`config.mk`:
```
export PLATFORM = asap7
export DESIGN_NAME = usb_pkt_rx_flat
export DESIGN_NICKNAME = d
export VERILOG_FILES = /design/src/rtl/usb_pkt_rx_if.sv /design/src/rtl/usb_pkt_rx.sv /design/src/flat_wrapper.sv
export SDC_FILE = /design/constraint.sdc
export NUM_CORES = 1
export LEC_CHECK = 0
export BUFFER_PORTS_ARGS = -buffer_cell BUFx3_ASAP7_75t_R
export CAP_MARGIN = 20
export CORE_MARGIN = 1.2
export CORE_UTILIZATION = 30
export CORNER = TC
export DETAILED_ROUTE_END_ITERATION = 12
export GPL_TIMING_DRIVEN = 0
export PLACE_DENSITY_LB_ADDON = 0.3
export SYNTH_ARGS = -nofsm -noshare
export SYNTH_HDL_FRONTEND = slang
export SYNTH_SLANG_ARGS = --single-unit
```
`constraint.sdc`:
```
# times in ps, capacitances in fF
create_clock -name CLK_60M -period 440 [get_ports CLK_60M]
set_input_delay 88 -clock CLK_60M [delete_from_list [all_inputs] [get_ports CLK_60M]]
set_output_delay 88 -clock CLK_60M [all_outputs]
set_load 5 [all_outputs]
```
`src/rtl/usb_pkt_rx_if.sv`:
```
// Received byte stream from the ULPI link controller plus decoded packet results.
// The parser connects through the slave modport; the link/transaction side uses master.
interface usb_pkt_rx_if;
    logic [7:0]  RX_DATA;
    logic        RX_STRB;
    logic        RX_END;
    logic        RX_FAIL;

    logic        TOKEN_VALID;
    logic [3:0]  TOKEN_PID;
    logic [6:0]  TOKEN_ADDR;
    logic [3:0]  TOKEN_ENDP;
    logic        SOF_VALID;
    logic [10:0] SOF_FRAME;
    logic        HS_VALID;
    logic [3:0]  HS_PID;
    logic        DATA_START;
    logic [3:0]  DATA_PID;
    logic [7:0]  DATA_BYTE;
    logic        DATA_STRB;
    logic [10:0] DATA_LEN;
    logic        DATA_DONE;
    logic        RX_ERR;

    modport master (
        output RX_DATA, RX_STRB, RX_END, RX_FAIL,
        input  TOKEN_VALID, TOKEN_PID, TOKEN_ADDR, TOKEN_ENDP,
        input  SOF_VALID, SOF_FRAME, HS_VALID, HS_PID,
        input  DATA_START, DATA_PID, DATA_BYTE, DATA_STRB, DATA_LEN, DATA_DONE,
        input  RX_ERR
    );

    modport slave (
        input  RX_DATA, RX_STRB, RX_END, RX_FAIL,
        output TOKEN_VALID, TOKEN_PID, TOKEN_ADDR, TOKEN_ENDP,
        output SOF_VALID, SOF_FRAME, HS_VALID, HS_PID,
        output DATA_START, DATA_PID, DATA_BYTE, DATA_STRB, DATA_LEN, DATA_DONE,
        output RX_ERR
    );
endinterface

```
`src/rtl/usb_pkt_rx.sv`:
```
// USB receive packet parser: PID/length/CRC checking and decode of token, SOF,
// handshake and data packets from the link controller byte stream.
//
// state   | meaning
// IDLE    | waiting for a PID byte
// TOK1    | token/SOF, expecting first field byte
// TOK2    | token/SOF, expecting second field byte
// TOK_END | token complete, waiting for end of packet
// HS_END  | handshake PID seen, waiting for end of packet
// DATA    | data payload + CRC16 bytes streaming in
// DISCARD | bad/unsupported packet, dropping bytes until end
module usb_pkt_rx #(
    parameter int MAX_PAYLOAD = 1024
) (
    input  logic         CLK_60M,
    input  logic         NRST_A_USB,
    input  logic [6:0]   DEV_ADDR,
    usb_pkt_rx_if.slave  rx
);
    typedef enum logic [2:0] {
        IDLE, TOK1, TOK2, TOK_END, HS_END, DATA, DISCARD
    } state_t;

    localparam logic [10:0] MAX_LEN  = 11'(MAX_PAYLOAD);
    localparam logic [4:0]  CRC5_RES = 5'h06;
    localparam logic [15:0] CRC16_RES = 16'hB001;

    state_t      state;
    logic [3:0]  pid_q;
    logic [7:0]  tok_b1;
    logic [7:0]  tok_b2;
    logic [7:0]  skid0;
    logic [7:0]  skid1;
    logic [1:0]  skid_cnt;
    logic [15:0] crc16;
    logic        err_pending;

    function automatic logic [4:0] crc5_run(input logic [15:0] bits);
        logic [4:0] r;
        r = 5'h1F;
        for (int i = 0; i < 16; i++) begin
            if (r[0] ^ bits[i]) r = (r >> 1) ^ 5'h14;
            else                r = r >> 1;
        end
        return r;
    endfunction

    function automatic logic [15:0] crc16_byte(input logic [15:0] c, input logic [7:0] d);
        logic [15:0] r;
        r = c;
        for (int i = 0; i < 8; i++) begin
            if (r[0] ^ d[i]) r = (r >> 1) ^ 16'hA001;
            else             r = r >> 1;
        end
        return r;
    endfunction

    always_ff @(posedge CLK_60M or negedge NRST_A_USB) begin
        if (!NRST_A_USB) begin
            state          <= IDLE;
            pid_q          <= '0;
            tok_b1         <= '0;
            tok_b2         <= '0;
            skid0          <= '0;
            skid1          <= '0;
            skid_cnt       <= '0;
            crc16          <= '0;
            err_pending    <= 1'b0;
            rx.TOKEN_VALID <= 1'b0;
            rx.TOKEN_PID   <= '0;
            rx.TOKEN_ADDR  <= '0;
            rx.TOKEN_ENDP  <= '0;
            rx.SOF_VALID   <= 1'b0;
            rx.SOF_FRAME   <= '0;
            rx.HS_VALID    <= 1'b0;
            rx.HS_PID      <= '0;
            rx.DATA_START  <= 1'b0;
            rx.DATA_PID    <= '0;
            rx.DATA_BYTE   <= '0;
            rx.DATA_STRB   <= 1'b0;
            rx.DATA_LEN    <= '0;
            rx.DATA_DONE   <= 1'b0;
            rx.RX_ERR      <= 1'b0;
        end else begin
            rx.TOKEN_VALID <= 1'b0;
            rx.SOF_VALID   <= 1'b0;
            rx.HS_VALID    <= 1'b0;
            rx.DATA_START  <= 1'b0;
            rx.DATA_STRB   <= 1'b0;
            rx.DATA_DONE   <= 1'b0;
            rx.RX_ERR      <= 1'b0;

            // A link abort wins over everything; DISCARD only reports if not already reported.
            if (rx.RX_FAIL && state != IDLE) begin
                rx.RX_ERR   <= (state != DISCARD) || err_pending;
                state       <= IDLE;
                skid_cnt    <= '0;
                err_pending <= 1'b0;
            end else begin
                case (state)
                    IDLE: begin
                        if (rx.RX_STRB) begin
                            pid_q <= rx.RX_DATA[3:0];
                            if (rx.RX_DATA[7:4] != ~rx.RX_DATA[3:0]) begin
                                rx.RX_ERR   <= 1'b1;
                                err_pending <= 1'b0;
                                state       <= DISCARD;
                            end else begin
                                case (rx.RX_DATA[1:0])
                                    2'b01: state <= TOK1;
                                    2'b10: state <= HS_END;
                                    2'b11: begin
                                        state         <= DATA;
                                        rx.DATA_START <= 1'b1;
                                        rx.DATA_PID   <= rx.RX_DATA[3:0];
                                        rx.DATA_LEN   <= '0;
                                        crc16         <= 16'hFFFF;
                                        skid_cnt      <= '0;
                                    end
                                    default: begin
                                        err_pending <= 1'b1;
                                        state       <= DISCARD;
                                    end
                                endcase
                            end
                        end
                    end

                    TOK1: begin
                        if (rx.RX_STRB) begin
                            tok_b1 <= rx.RX_DATA;
                            state  <= TOK2;
                        end else if (rx.RX_END) begin
                            rx.RX_ERR <= 1'b1;
                            state     <= IDLE;
                        end
                    end

                    TOK2: begin
                        if (rx.RX_STRB) begin
                            tok_b2 <= rx.RX_DATA;
                            state  <= TOK_END;
                        end else if (rx.RX_END) begin
                            rx.RX_ERR <= 1'b1;
                            state     <= IDLE;
                        end
                    end

                    TOK_END: begin
                        if (rx.RX_STRB) begin
                            rx.RX_ERR   <= 1'b1;
                            err_pending <= 1'b0;
                            state       <= DISCARD;
                        end else if (rx.RX_END) begin
                            state <= IDLE;
                            if (crc5_run({tok_b2, tok_b1}) != CRC5_RES) begin
                                rx.RX_ERR <= 1'b1;
                            end else if (pid_q == 4'h5) begin
                                rx.SOF_VALID <= 1'b1;
                                rx.SOF_FRAME <= {tok_b2[2:0], tok_b1};
                            end else if (tok_b1[6:0] == DEV_ADDR) begin
                                rx.TOKEN_VALID <= 1'b1;
                                rx.TOKEN_PID   <= pid_q;
                                rx.TOKEN_ADDR  <= tok_b1[6:0];
                                rx.TOKEN_ENDP  <= {tok_b2[2:0], tok_b1[7]};
                            end
                        end
                    end

                    HS_END: begin
                        if (rx.RX_STRB) begin
                            rx.RX_ERR   <= 1'b1;
                            err_pending <= 1'b0;
                            state       <= DISCARD;
                        end else if (rx.RX_END) begin
                            rx.HS_VALID <= 1'b1;
                            rx.HS_PID   <= pid_q;
                            state       <= IDLE;
                        end
                    end

                    DATA: begin
                        if (rx.RX_STRB) begin
                            crc16 <= crc16_byte(crc16, rx.RX_DATA);
                            // Two bytes are always held back so the CRC16 bytes never reach the output.
                            if (skid_cnt == 2'd2) begin
                                if (rx.DATA_LEN == MAX_LEN) begin
                                    rx.RX_ERR   <= 1'b1;
                                    err_pending <= 1'b0;
                                    skid_cnt    <= '0;
                                    state       <= DISCARD;
                                end else begin
                                    rx.DATA_BYTE <= skid0;
                                    rx.DATA_STRB <= 1'b1;
                                    rx.DATA_LEN  <= rx.DATA_LEN + 11'd1;
                                    skid0        <= skid1;
                                    skid1        <= rx.RX_DATA;
                                end
                            end else begin
                                if (skid_cnt == 2'd0) skid0 <= rx.RX_DATA;
                                else                  skid1 <= rx.RX_DATA;
                                skid_cnt <= skid_cnt + 2'd1;
                            end
                        end else if (rx.RX_END) begin
                            if (skid_cnt == 2'd2 && crc16 == CRC16_RES) rx.DATA_DONE <= 1'b1;
                            else                                        rx.RX_ERR    <= 1'b1;
                            skid_cnt <= '0;
                            state    <= IDLE;
                        end
                    end

                    DISCARD: begin
                        if (rx.RX_END) begin
                            rx.RX_ERR   <= err_pending;
                            err_pending <= 1'b0;
                            state       <= IDLE;
                        end
                    end

                    default: state <= IDLE;
                endcase
            end
        end
    end
endmodule

```
`src/flat_wrapper.sv`:
```
// flat-port wrapper written by rule: the top's interface ports become plain ports
module usb_pkt_rx_flat 
#(
    parameter int MAX_PAYLOAD = 1024
)
  (CLK_60M, NRST_A_USB, DEV_ADDR, rx_RX_DATA, rx_RX_STRB, rx_RX_END, rx_RX_FAIL, rx_TOKEN_VALID, rx_TOKEN_PID, rx_TOKEN_ADDR, rx_TOKEN_ENDP, rx_SOF_VALID, rx_SOF_FRAME, rx_HS_VALID, rx_HS_PID, rx_DATA_START, rx_DATA_PID, rx_DATA_BYTE, rx_DATA_STRB, rx_DATA_LEN, rx_DATA_DONE, rx_RX_ERR);
  usb_pkt_rx_if rx_i ();
  input  logic CLK_60M;
  input  logic NRST_A_USB;
  input  logic [6:0] DEV_ADDR;
  input wire logic [$bits(rx_i.RX_DATA)-1:0] rx_RX_DATA;
  input wire logic [$bits(rx_i.RX_STRB)-1:0] rx_RX_STRB;
  input wire logic [$bits(rx_i.RX_END)-1:0] rx_RX_END;
  input wire logic [$bits(rx_i.RX_FAIL)-1:0] rx_RX_FAIL;
  output wire logic [$bits(rx_i.TOKEN_VALID)-1:0] rx_TOKEN_VALID;
  output wire logic [$bits(rx_i.TOKEN_PID)-1:0] rx_TOKEN_PID;
  output wire logic [$bits(rx_i.TOKEN_ADDR)-1:0] rx_TOKEN_ADDR;
  output wire logic [$bits(rx_i.TOKEN_ENDP)-1:0] rx_TOKEN_ENDP;
  output wire logic [$bits(rx_i.SOF_VALID)-1:0] rx_SOF_VALID;
  output wire logic [$bits(rx_i.SOF_FRAME)-1:0] rx_SOF_FRAME;
  output wire logic [$bits(rx_i.HS_VALID)-1:0] rx_HS_VALID;
  output wire logic [$bits(rx_i.HS_PID)-1:0] rx_HS_PID;
  output wire logic [$bits(rx_i.DATA_START)-1:0] rx_DATA_START;
  output wire logic [$bits(rx_i.DATA_PID)-1:0] rx_DATA_PID;
  output wire logic [$bits(rx_i.DATA_BYTE)-1:0] rx_DATA_BYTE;
  output wire logic [$bits(rx_i.DATA_STRB)-1:0] rx_DATA_STRB;
  output wire logic [$bits(rx_i.DATA_LEN)-1:0] rx_DATA_LEN;
  output wire logic [$bits(rx_i.DATA_DONE)-1:0] rx_DATA_DONE;
  output wire logic [$bits(rx_i.RX_ERR)-1:0] rx_RX_ERR;
  assign rx_i.RX_DATA = rx_RX_DATA;
  assign rx_i.RX_STRB = rx_RX_STRB;
  assign rx_i.RX_END = rx_RX_END;
  assign rx_i.RX_FAIL = rx_RX_FAIL;
  assign rx_TOKEN_VALID = rx_i.TOKEN_VALID;
  assign rx_TOKEN_PID = rx_i.TOKEN_PID;
  assign rx_TOKEN_ADDR = rx_i.TOKEN_ADDR;
  assign rx_TOKEN_ENDP = rx_i.TOKEN_ENDP;
  assign rx_SOF_VALID = rx_i.SOF_VALID;
  assign rx_SOF_FRAME = rx_i.SOF_FRAME;
  assign rx_HS_VALID = rx_i.HS_VALID;
  assign rx_HS_PID = rx_i.HS_PID;
  assign rx_DATA_START = rx_i.DATA_START;
  assign rx_DATA_PID = rx_i.DATA_PID;
  assign rx_DATA_BYTE = rx_i.DATA_BYTE;
  assign rx_DATA_STRB = rx_i.DATA_STRB;
  assign rx_DATA_LEN = rx_i.DATA_LEN;
  assign rx_DATA_DONE = rx_i.DATA_DONE;
  assign rx_RX_ERR = rx_i.RX_ERR;
  usb_pkt_rx #(.MAX_PAYLOAD(MAX_PAYLOAD)) u_core (.CLK_60M(CLK_60M), .NRST_A_USB(NRST_A_USB), .DEV_ADDR(DEV_ADDR), .rx(rx_i));
endmodule
```
# Yosys cells after proc, flatten, opt, wreduce, memory -nomap -nowiden
# Cells that the tools add are included.
word_totals:
  in_bits: 20
  ff_bits: 118
  wordCells: 349
  out_inout_bits: 60
op_classes:
  n_reduce_logical: 28
  mux: 204
  n_addsub: 2
  bitwise: 53
  eq_ne: 38
op_table:
  columns: ["op", "count"]
  rows:
  - ["2-to-1 mux 16 bit", 33]
  - ["2-to-1 mux 5 bit", 80]
  - ["2-to-1 mux 11 bit", 6]
  - ["2-to-1 mux 1 bit", 54]
  - ["2-to-1 mux 8 bit", 6]
  - ["case mux 16 bit (2 select lines)", 1]
  - ["2-to-1 mux 3 bit", 10]
  - ["NOT 1 -> 2 bit", 15]
  - ["NOT 2 -> 3 bit", 8]
  - ["bitwise XOR 1 bit", 23]
  - ["case mux 11 bit (2 select lines)", 1]
  - ["AND reduction 5 bit", 4]
  - ["case mux 3 bit (6 select lines)", 1]
  - ["AND reduction 6 bit", 3]
  - ["equality test 16 bit (second input constant)", 1]
  - ["2-to-1 mux 2 bit", 8]
  - ["AND reduction 8 bit", 2]
  - ["!= test 3 x 2 -> 1 bit (second input constant)", 5]
  - ["!= test 2 bit (second input constant)", 6]
  - ["!= test 4 x 2 -> 1 bit (second input constant)", 3]
  - ["AND reduction 3 bit", 4]
  - ["adder 11 x 1 -> 11 bit (second input constant)", 1]
  - ["equality test 11 bit (second input constant)", 1]
  - ["equality test 3 bit (second input constant)", 3]
  - ["other kinds (31)", 46]

# Depth between registers and ports, before layout
# Gate-level depths: netlist of run 1.
depth:
  word_depth: 101
  mapped_depth: 10
  mapped_depth_nobuf: 8

# Least setup slack after synthesis of run 1
# OpenSTA, ideal clock, no wires.
synth_path:
  path_type: "input to register"
  start: "input port rx_RX_DATA[2]"
  end: "register, netlist name u_core.rx.DATA_LEN[9]"
  t_required_ps: 415.0
  path_stages: 10
  setup_time_ps: 25.0
  path_slack_ps: 47.5
  arrival_ps: 367.5
  path_buffers: 3
  path_cell_list: "BUFx3 XNOR2x1 OR4x1 AO221x1 BUFx6f AO21x1 BUFx6f OR4x1 OR2x2 AOI21x1"
synth_between:
  elab_chain_cells: 4
synth_lines:
  columns: ["element", "line_no", "source"]
  rows:
  - ["start: declaration", "flat_wrapper.sv:11", "input wire logic [$bits(rx_i.RX_DATA)-1:0] rx_RX_DATA;"]
  - ["NOT 4 bit", "usb_pkt_rx.sv:104", "if (rx.RX_DATA[7:4] != ~rx.RX_DATA[3:0]) begin"]
  - ["!= test 4 bit", "usb_pkt_rx.sv:104", null]
  - ["!= test 2 bit (no source line)", null, null]
  - ["AND reduction 8 bit (no source line)", null, null]
# Every way passes these cells.
# A chain may end at the register's enable or synchronous reset.

# Worst setup path in the final report of run 1
layout_path:
  start: "register u_core.state[2]"
  end: "register u_core.skid1[6]"
layout_between:
  elab_chain_cells: 4
  word_cells_on_any_way: 5
  cone_classes: "1 x eq/ne; 1 x bitwise; 3 x reduce/logical"
layout_lines:
  columns: ["element", "line_no", "source"]
  rows:
  - ["start: declaration", "usb_pkt_rx.sv:28", "state_t state;"]
  - ["start signal: assignment", "usb_pkt_rx.sv:60", "state <= IDLE;"]
  - ["start signal: assignment", "usb_pkt_rx.sv:96", "state <= IDLE;"]
  - ["start signal: assignment", "usb_pkt_rx.sv:107", "state <= DISCARD;"]
  - ["nonzero test 3 bit", "usb_pkt_rx.sv:94", "if (rx.RX_FAIL && state != IDLE) begin"]
  - ["logical AND 1 bit", "usb_pkt_rx.sv:94", null]
  - ["NOT 1 bit (no source line)", null, null]
  - ["AND reduction 5 bit (no source line) (*)", null, null]
  - ["end signal: assignment", "usb_pkt_rx.sv:197", "skid1 <= rx.RX_DATA;"]
  - ["end signal: assignment", "usb_pkt_rx.sv:201", "else skid1 <= rx.RX_DATA;"]
  - ["end: declaration", "usb_pkt_rx.sv:33", "logic [7:0] skid1;"]
# Mark *: on every way between the ends. The rest lies on a longest branch, timed or not.

==> impl_metrics.yaml, run 1 <==
outcome:
  outcome: "complete, no violations"
yosys:
  synth_largest_area_cell: "DFFASRHQNx1"
  synth_comb_area_leader: "simple AND/OR/NAND/NOR gates"
  synth_xor_area_frac: 0.0935
  synth_adder_area_share: 0
  synthesis.area_um2: 93.5
  synth_top_cells_by_area: "DFFASRHQNx1 48%, OA21x2 6.3%, XNOR2x2 5.8%"
  synth_ff_type: "DFFASRHQNx1"
  yosysWarnings: 1
  synth-simple-area-share: 0.178
  async_flop_share: 1.00
  synth_compound_area_frac: 0.171
  yosysTopAreaCellShare: 0.478
  syn_inst: 628
  synth-seq-cells: 118
  ys_seq_area_frac: 0.478
  ys_types: 36
  syn_area_per_cell_um2: 0.149
grt:
  grt_pass1_wl_um: 3060
  grt_max_degree: 50
  gr-total-overflow: 0
  grt_pass1_vias: 5738
  track_usage: 0.0595
final_layout:
  most-common-layout-cells: "118 x DFFASRHQNx1, 118 x TIEHIx1, 96 x INVx1, 75 x BUFx3, 58 x OA21x2"
  antenna-diode-count: 0
  area.growth.synth_to_final_pct: 22.6
  design_area_um2: 115
  nets: 860
  nFillCells: 1524
  multiInputGateArea_um2: 41.4
  drive_gt1_frac: 0.334
  utilization: 0.377
  seq_area_um2: 44.7
placement:
  post-place-ws_ps: 19.9
  postPlaceCellArea_um2: 110
  place_congestion: 0.560
  port_buffers: 74
  dp_hpwl_um: 1480
routing:
  drtAntennaViolNets: 0
  firstDrtPassIters: 3
  routedWlPerCell_um: 1.98
  wl_um: 1940
  vias_per_cell: 6.49
  drt_iter0_markers: 157
  drcViolationCount: 0
  via_count: 6369
floorplan:
  start_util: 0.308
  rows: 64
  coreArea_um2: 304
  die_h_um: 20.1
  io_pins: 80
  die-area_um2: 402
  die_w_um: 20.1
critical_path:
  arrival_ps: 483
  required_ps: 515
  crit_type: "flop to flop"
  worst_setup_path_end_kind: "flop"
  critPathLaunchType: "flop"
  crit_fanout: 10
sta:
  min_period_ps: 408
  max_slew_margin: 0.662
  fin_crit_sh: 0.928
  setup-tns-final_ps: 0
  fin_skew_ps: 5.91
  hold_violations: 0
  worst_slack_ps: 31.8
  tightestPinTransition_ps: 108
  rsz0062_at_grt: "no"
  setup_violations: 0
  drv_slew: 0
  fmax_mhz: 2450
cts:
  clockBufferDepth: 2
  htreeDepth: 4
  cts_root_buffer: "BUFx4"
  path_clk_slew_ps: 14
  ctsResizeCount: 0
  cts_hold_buf: 0
  cts_tree: "done"
  cts_sinks: 118
  cts_buffers: 17
  insertion_delay_ps: 84
  cts_setup_buffers: 0
power_and_ir_drop:
  cellLeakagePower_nw: 89.5
  vdd_drop_max_uv: 4660
  pwr_density_cell_nw_per_um2: 13600
job:
  drv_cap: 0
worst_hold_path:
  hp-class: "input port to async pin"
-- final timing paths --
check,start,slack (ps),depth (start not counted),to
min in group CLK_60M,rx_RX_DATA[1],33,2,u_core.skid1[1]
max in group asynchronous,NRST_A_USB,325,2,u_core.rx.SOF_FRAME[1]
worst min-delay path,NRST_A_USB,17,1,u_core.rx.DATA_BYTE[6]
worst max register to register,u_core.state[2],32,10,u_core.skid1[6]
worst min register to register,u_core.rx.DATA_PID[1],56,1,u_core.rx.DATA_PID[1]
worst max-delay path,u_core.state[2],32,10,u_core.skid1[6]
-- cell families (layout without fill, tap and decap cells) --
group	after synthesis	in the layout
AND/OR/NAND/NOR	176	176
AO/OA/AOI/OAI	146	146
buffers and inverters	133	241
flip-flops	118	118
XOR/XNOR	54	54
other	1	118
-- per-layer routing --
metal	vias to the layer above	routed length, µm	track usage
M6	0	0	0
M2	3599	809	0.140
M7	-	0	0
M1	2388	-	-
M3	307	918	0.112
M5	0	78	0.0221
M4	75	134	0.0173
-- cells in the mapped netlist, types with 12 or more instances --
cell type,number
AOI21x1,15
DFFASRHQNx1,118
OA21x2,58
OR4x1,36
NOR2x1,17
AND3x1,20
AND2x2,15
AO21x1,30
AOI22x1,15
OR3x1,15
OA211x2,12
BUFx2,28
XNOR2x2,34
XOR2x2,14
NAND2x1,53
INVx1,96
-- state kept, by name, indices dropped and copies added, names as in the netlist, 2 cells and up --
register              count
u_core.skid0              8
u_core.tok_b2             8
u_core.state              3
u_core.rx.DATA_BYTE       8
u_core.rx.DATA_LEN       11
u_core.skid1              8
u_core.rx.TOKEN_ADDR      7
u_core.rx.TOKEN_PID       4
u_core.rx.HS_PID          4
u_core.crc16             16
u_core.rx.SOF_FRAME      11
u_core.pid_q              4
u_core.skid_cnt           2
u_core.rx.DATA_PID        4
u_core.rx.TOKEN_ENDP      4
u_core.tok_b1             8
-- per-stage QoR --
step	instances	power, W	hold WS, ps
final	981	0.00156	16.5
after floorplan	745	0.00111	53.9
after detailed placement	949	0.00122	55.8
after global placement	947	0.00121	56.0
after CTS	981	0.00157	17.1
after global routing	981	0.00162	14.3
-- critical path, cell delays in order, from the launching register on --
cell         delay [ps]
DFFASRHQNx1          75
INVx1                43
AND3x1               50
AND3x1               42
NAND2x1              22
INVx2                31
AO21x1               23
BUFx2                31
BUFx2                40
NOR2x1               15
AO21x1               23
-- area by class of cell --
type / count / share of cell area
plain buffers: 36 / 0.0269
well taps: 128 / 0.0325
tie cells: 118 / 0.0450
repair buffers: 76 / 0.0632
flip-flops and latches: 118 / 0.390
multi-input cells: 376 / 0.361
clock buffers: 26 / 0.0403
inverters: 97 / 0.0371
clock inverters: 6 / 0.00394
-- power by group --
| part | switching [W] | internal [W] |
|---|---|---|
| sequential | 0.0000760 | 0.000366 |
| clock | 0.000129 | 0.000216 |
| combinational | 0.000408 | 0.000364 |
No activity file was read; power rests on OpenSTA's default activity.
==> run 2, diff against run 1 <==
Settings changed: CTS_BUF_LIST set to BUFx16f_ASAP7_75t_R.
==> impl_metrics.yaml, run 2 (synthesized netlist as in run 1, its figures left out) <==
final_layout:
  design_area_um2: 116
  regMostFlops: "u_core.crc16"
  nets: 860
  most-common-layout-cells: "118 x DFFASRHQNx1, 118 x TIEHIx1, 100 x INVx1, 75 x BUFx3, 58 x OA21x2"
  largest_registers: "u_core.crc16 (16), u_core.rx.DATA_LEN (11), u_core.rx.SOF_FRAME (11)"
  area.growth.synth_to_final_pct: 24.0
  largest_reg_flops: 16
  fin_cells: 981
  drive_gt1_frac: 0.329
  antenna-diode-count: 0
power_and_ir_drop:
  cellLeakagePower_nw: 91.9
  pwr_density_cell_nw_per_um2: 14100
  vdd_drop_max_uv: 5010
critical_path:
  r2r-end: "u_core.skid1[6]"
  critPathMaxStageDelay_ps: 73
  crit_type: "flop to flop"
  cp_slowest_cell: "DFFASRHQNx1"
  required_ps: 491
  worst_setup_path_end_kind: "flop"
  arrival_ps: 455
  cpLargestDelayFamily: "buffers and inverters"
  reg2reg_from: "u_core.state[2]"
  critPathLaunchType: "flop"
  r2r_slack_ps: 36
  cp_num_buf_inv: 4
  ff2ff_path_depth: 10
  crit_fanout: 10
  path_cells: "INVx1 > AND3x1 > AND3x1 > NAND2x1 > INVx2 > AO21x1 > BUFx2 > BUFx2 > NOR2x1 > AO21x1"
worst_hold_path:
  hp-class: "input port to async pin"
placement:
  dp.cells: 949
  port_buffers: 74
  dp_hpwl_um: 1480
  place_congestion: 0.560
  postPlaceCellArea_um2: 110
floorplan:
  die_w_um: 20.1
  die_h_um: 20.1
  start_util: 0.308
  coreArea_um2: 304
  die-area_um2: 402
  io_pins: 80
  rows: 64
routing:
  drt_iter0_markers: 174
  routedWlPerCell_um: 1.99
  drcViolationCount: 0
  drtAntennaViolNets: 0
  via_count: 6380
  wl_um: 1950
  firstDrtPassIters: 4
  vias_per_cell: 6.50
cts:
  cts_sinks: 118
  cts_root_buffer: "BUFx16f"
  path_clk_slew_ps: 11
  cts_tree: "done"
  insertion_delay_ps: 61
  ctsResizeCount: 0
  cts_buffers: 17
  htreeDepth: 4
  clockBufferDepth: 2
  cts_setup_buffers: 0
  cts_hold_buf: 0
sta:
  fin_crit_sh: 0.919
  tightestPinTransition_ps: 99.3
  fin_skew_ps: 6.64
  max_slew_margin: 0.690
  setup_violations: 0
  hold_ws_ps: 43.0
  drv_slew: 0
  fmax_mhz: 2470
  setup-tns-final_ps: 0
  rsz0062_at_grt: "no"
  min_period_ps: 404
  hold_violations: 0
grt:
  grt_pass1_wl_um: 3070
  grt_max_degree: 50
  track_usage: 0.0597
  gr-total-overflow: 0
  grt_pass1_vias: 5772
job:
  drv_cap: 0
outcome:
  outcome: "complete, no violations"
## run 2: changes by cell type in the layout (fill, tap and decap cells not counted)
cell,previous run,this run
BUFx10,19,0
INVx2,1,6
BUFx16f,1,18
BUFx2,32,28
INVx1,96,100
BUFx8,2,0
BUFx4,2,1
## run 2: final cells by class
| class | count | area, µm² |
|---|---|---|
| Clock inverter | 15 | 0.919 |
| Fill cell | 1516 | 188 |
| Timing Repair Buffer | 76 | 7.25 |
| Buffer | 36 | 3.09 |
| Clock buffer | 17 | 5.45 |
| Tap cell | 128 | 3.73 |
| Multi-Input combinational cell | 376 | 41.4 |
| Sequential cell | 118 | 44.7 |
| Inverter | 97 | 4.26 |
| Tie cell | 118 | 5.16 |
## run 2: metal layers
metal	global-route usage	routed length, µm	share of wire	vias up
M3	0.113	929	0.48	282
M1	-	-	-	2388
M4	0.0179	132	0.068	74
M5	0.0224	79	0.041	0
M6	0	0	0	0
M2	0.140	807	0.41	3636
M7	0	0	0	-
## run 2: per-stage QoR
stage	utilization	worst slack [ps]	power, W
3_5_place_dp	0.360	19.9	0.00122
5_1_grt	0.381	18.4	0.00170
2_1_floorplan	-	47.5	0.00111
6_report	0.381	35.7	0.00164
4_1_cts	0.381	37.1	0.00164
3_3_place_gp	0.358	17.9	0.00121
## run 2: worst max-delay path by stage
stage | depth (start not counted) | from | slack [ps] | endpoint
6_report | 10 | u_core.state[2] | 36 | u_core.skid1[6]
5_1_grt | 10 | u_core.rx.DATA_LEN[2] | 18 | u_core.skid1[6]
4_1_cts | 10 | u_core.rx.DATA_LEN[2] | 37 | u_core.skid1[6]
2_1_floorplan | 10 | rx_RX_DATA[2] | 47 | u_core.rx.DATA_LEN[9]
3_3_place_gp | 10 | rx_RX_DATA[2] | 18 | u_core.rx.DATA_LEN[9]
3_5_place_dp | 10 | rx_RX_DATA[2] | 20 | u_core.rx.DATA_LEN[9]
## run 2: power breakdown
part / leakage, nW / total, W / internal (W) / switching [W]
clock: 9.54 / 0.000423 / 0.000272 / 0.000151
combinational: 61.9 / 0.000775 / 0.000364 / 0.000410
sequential: 20.4 / 0.000444 / 0.000367 / 0.0000761
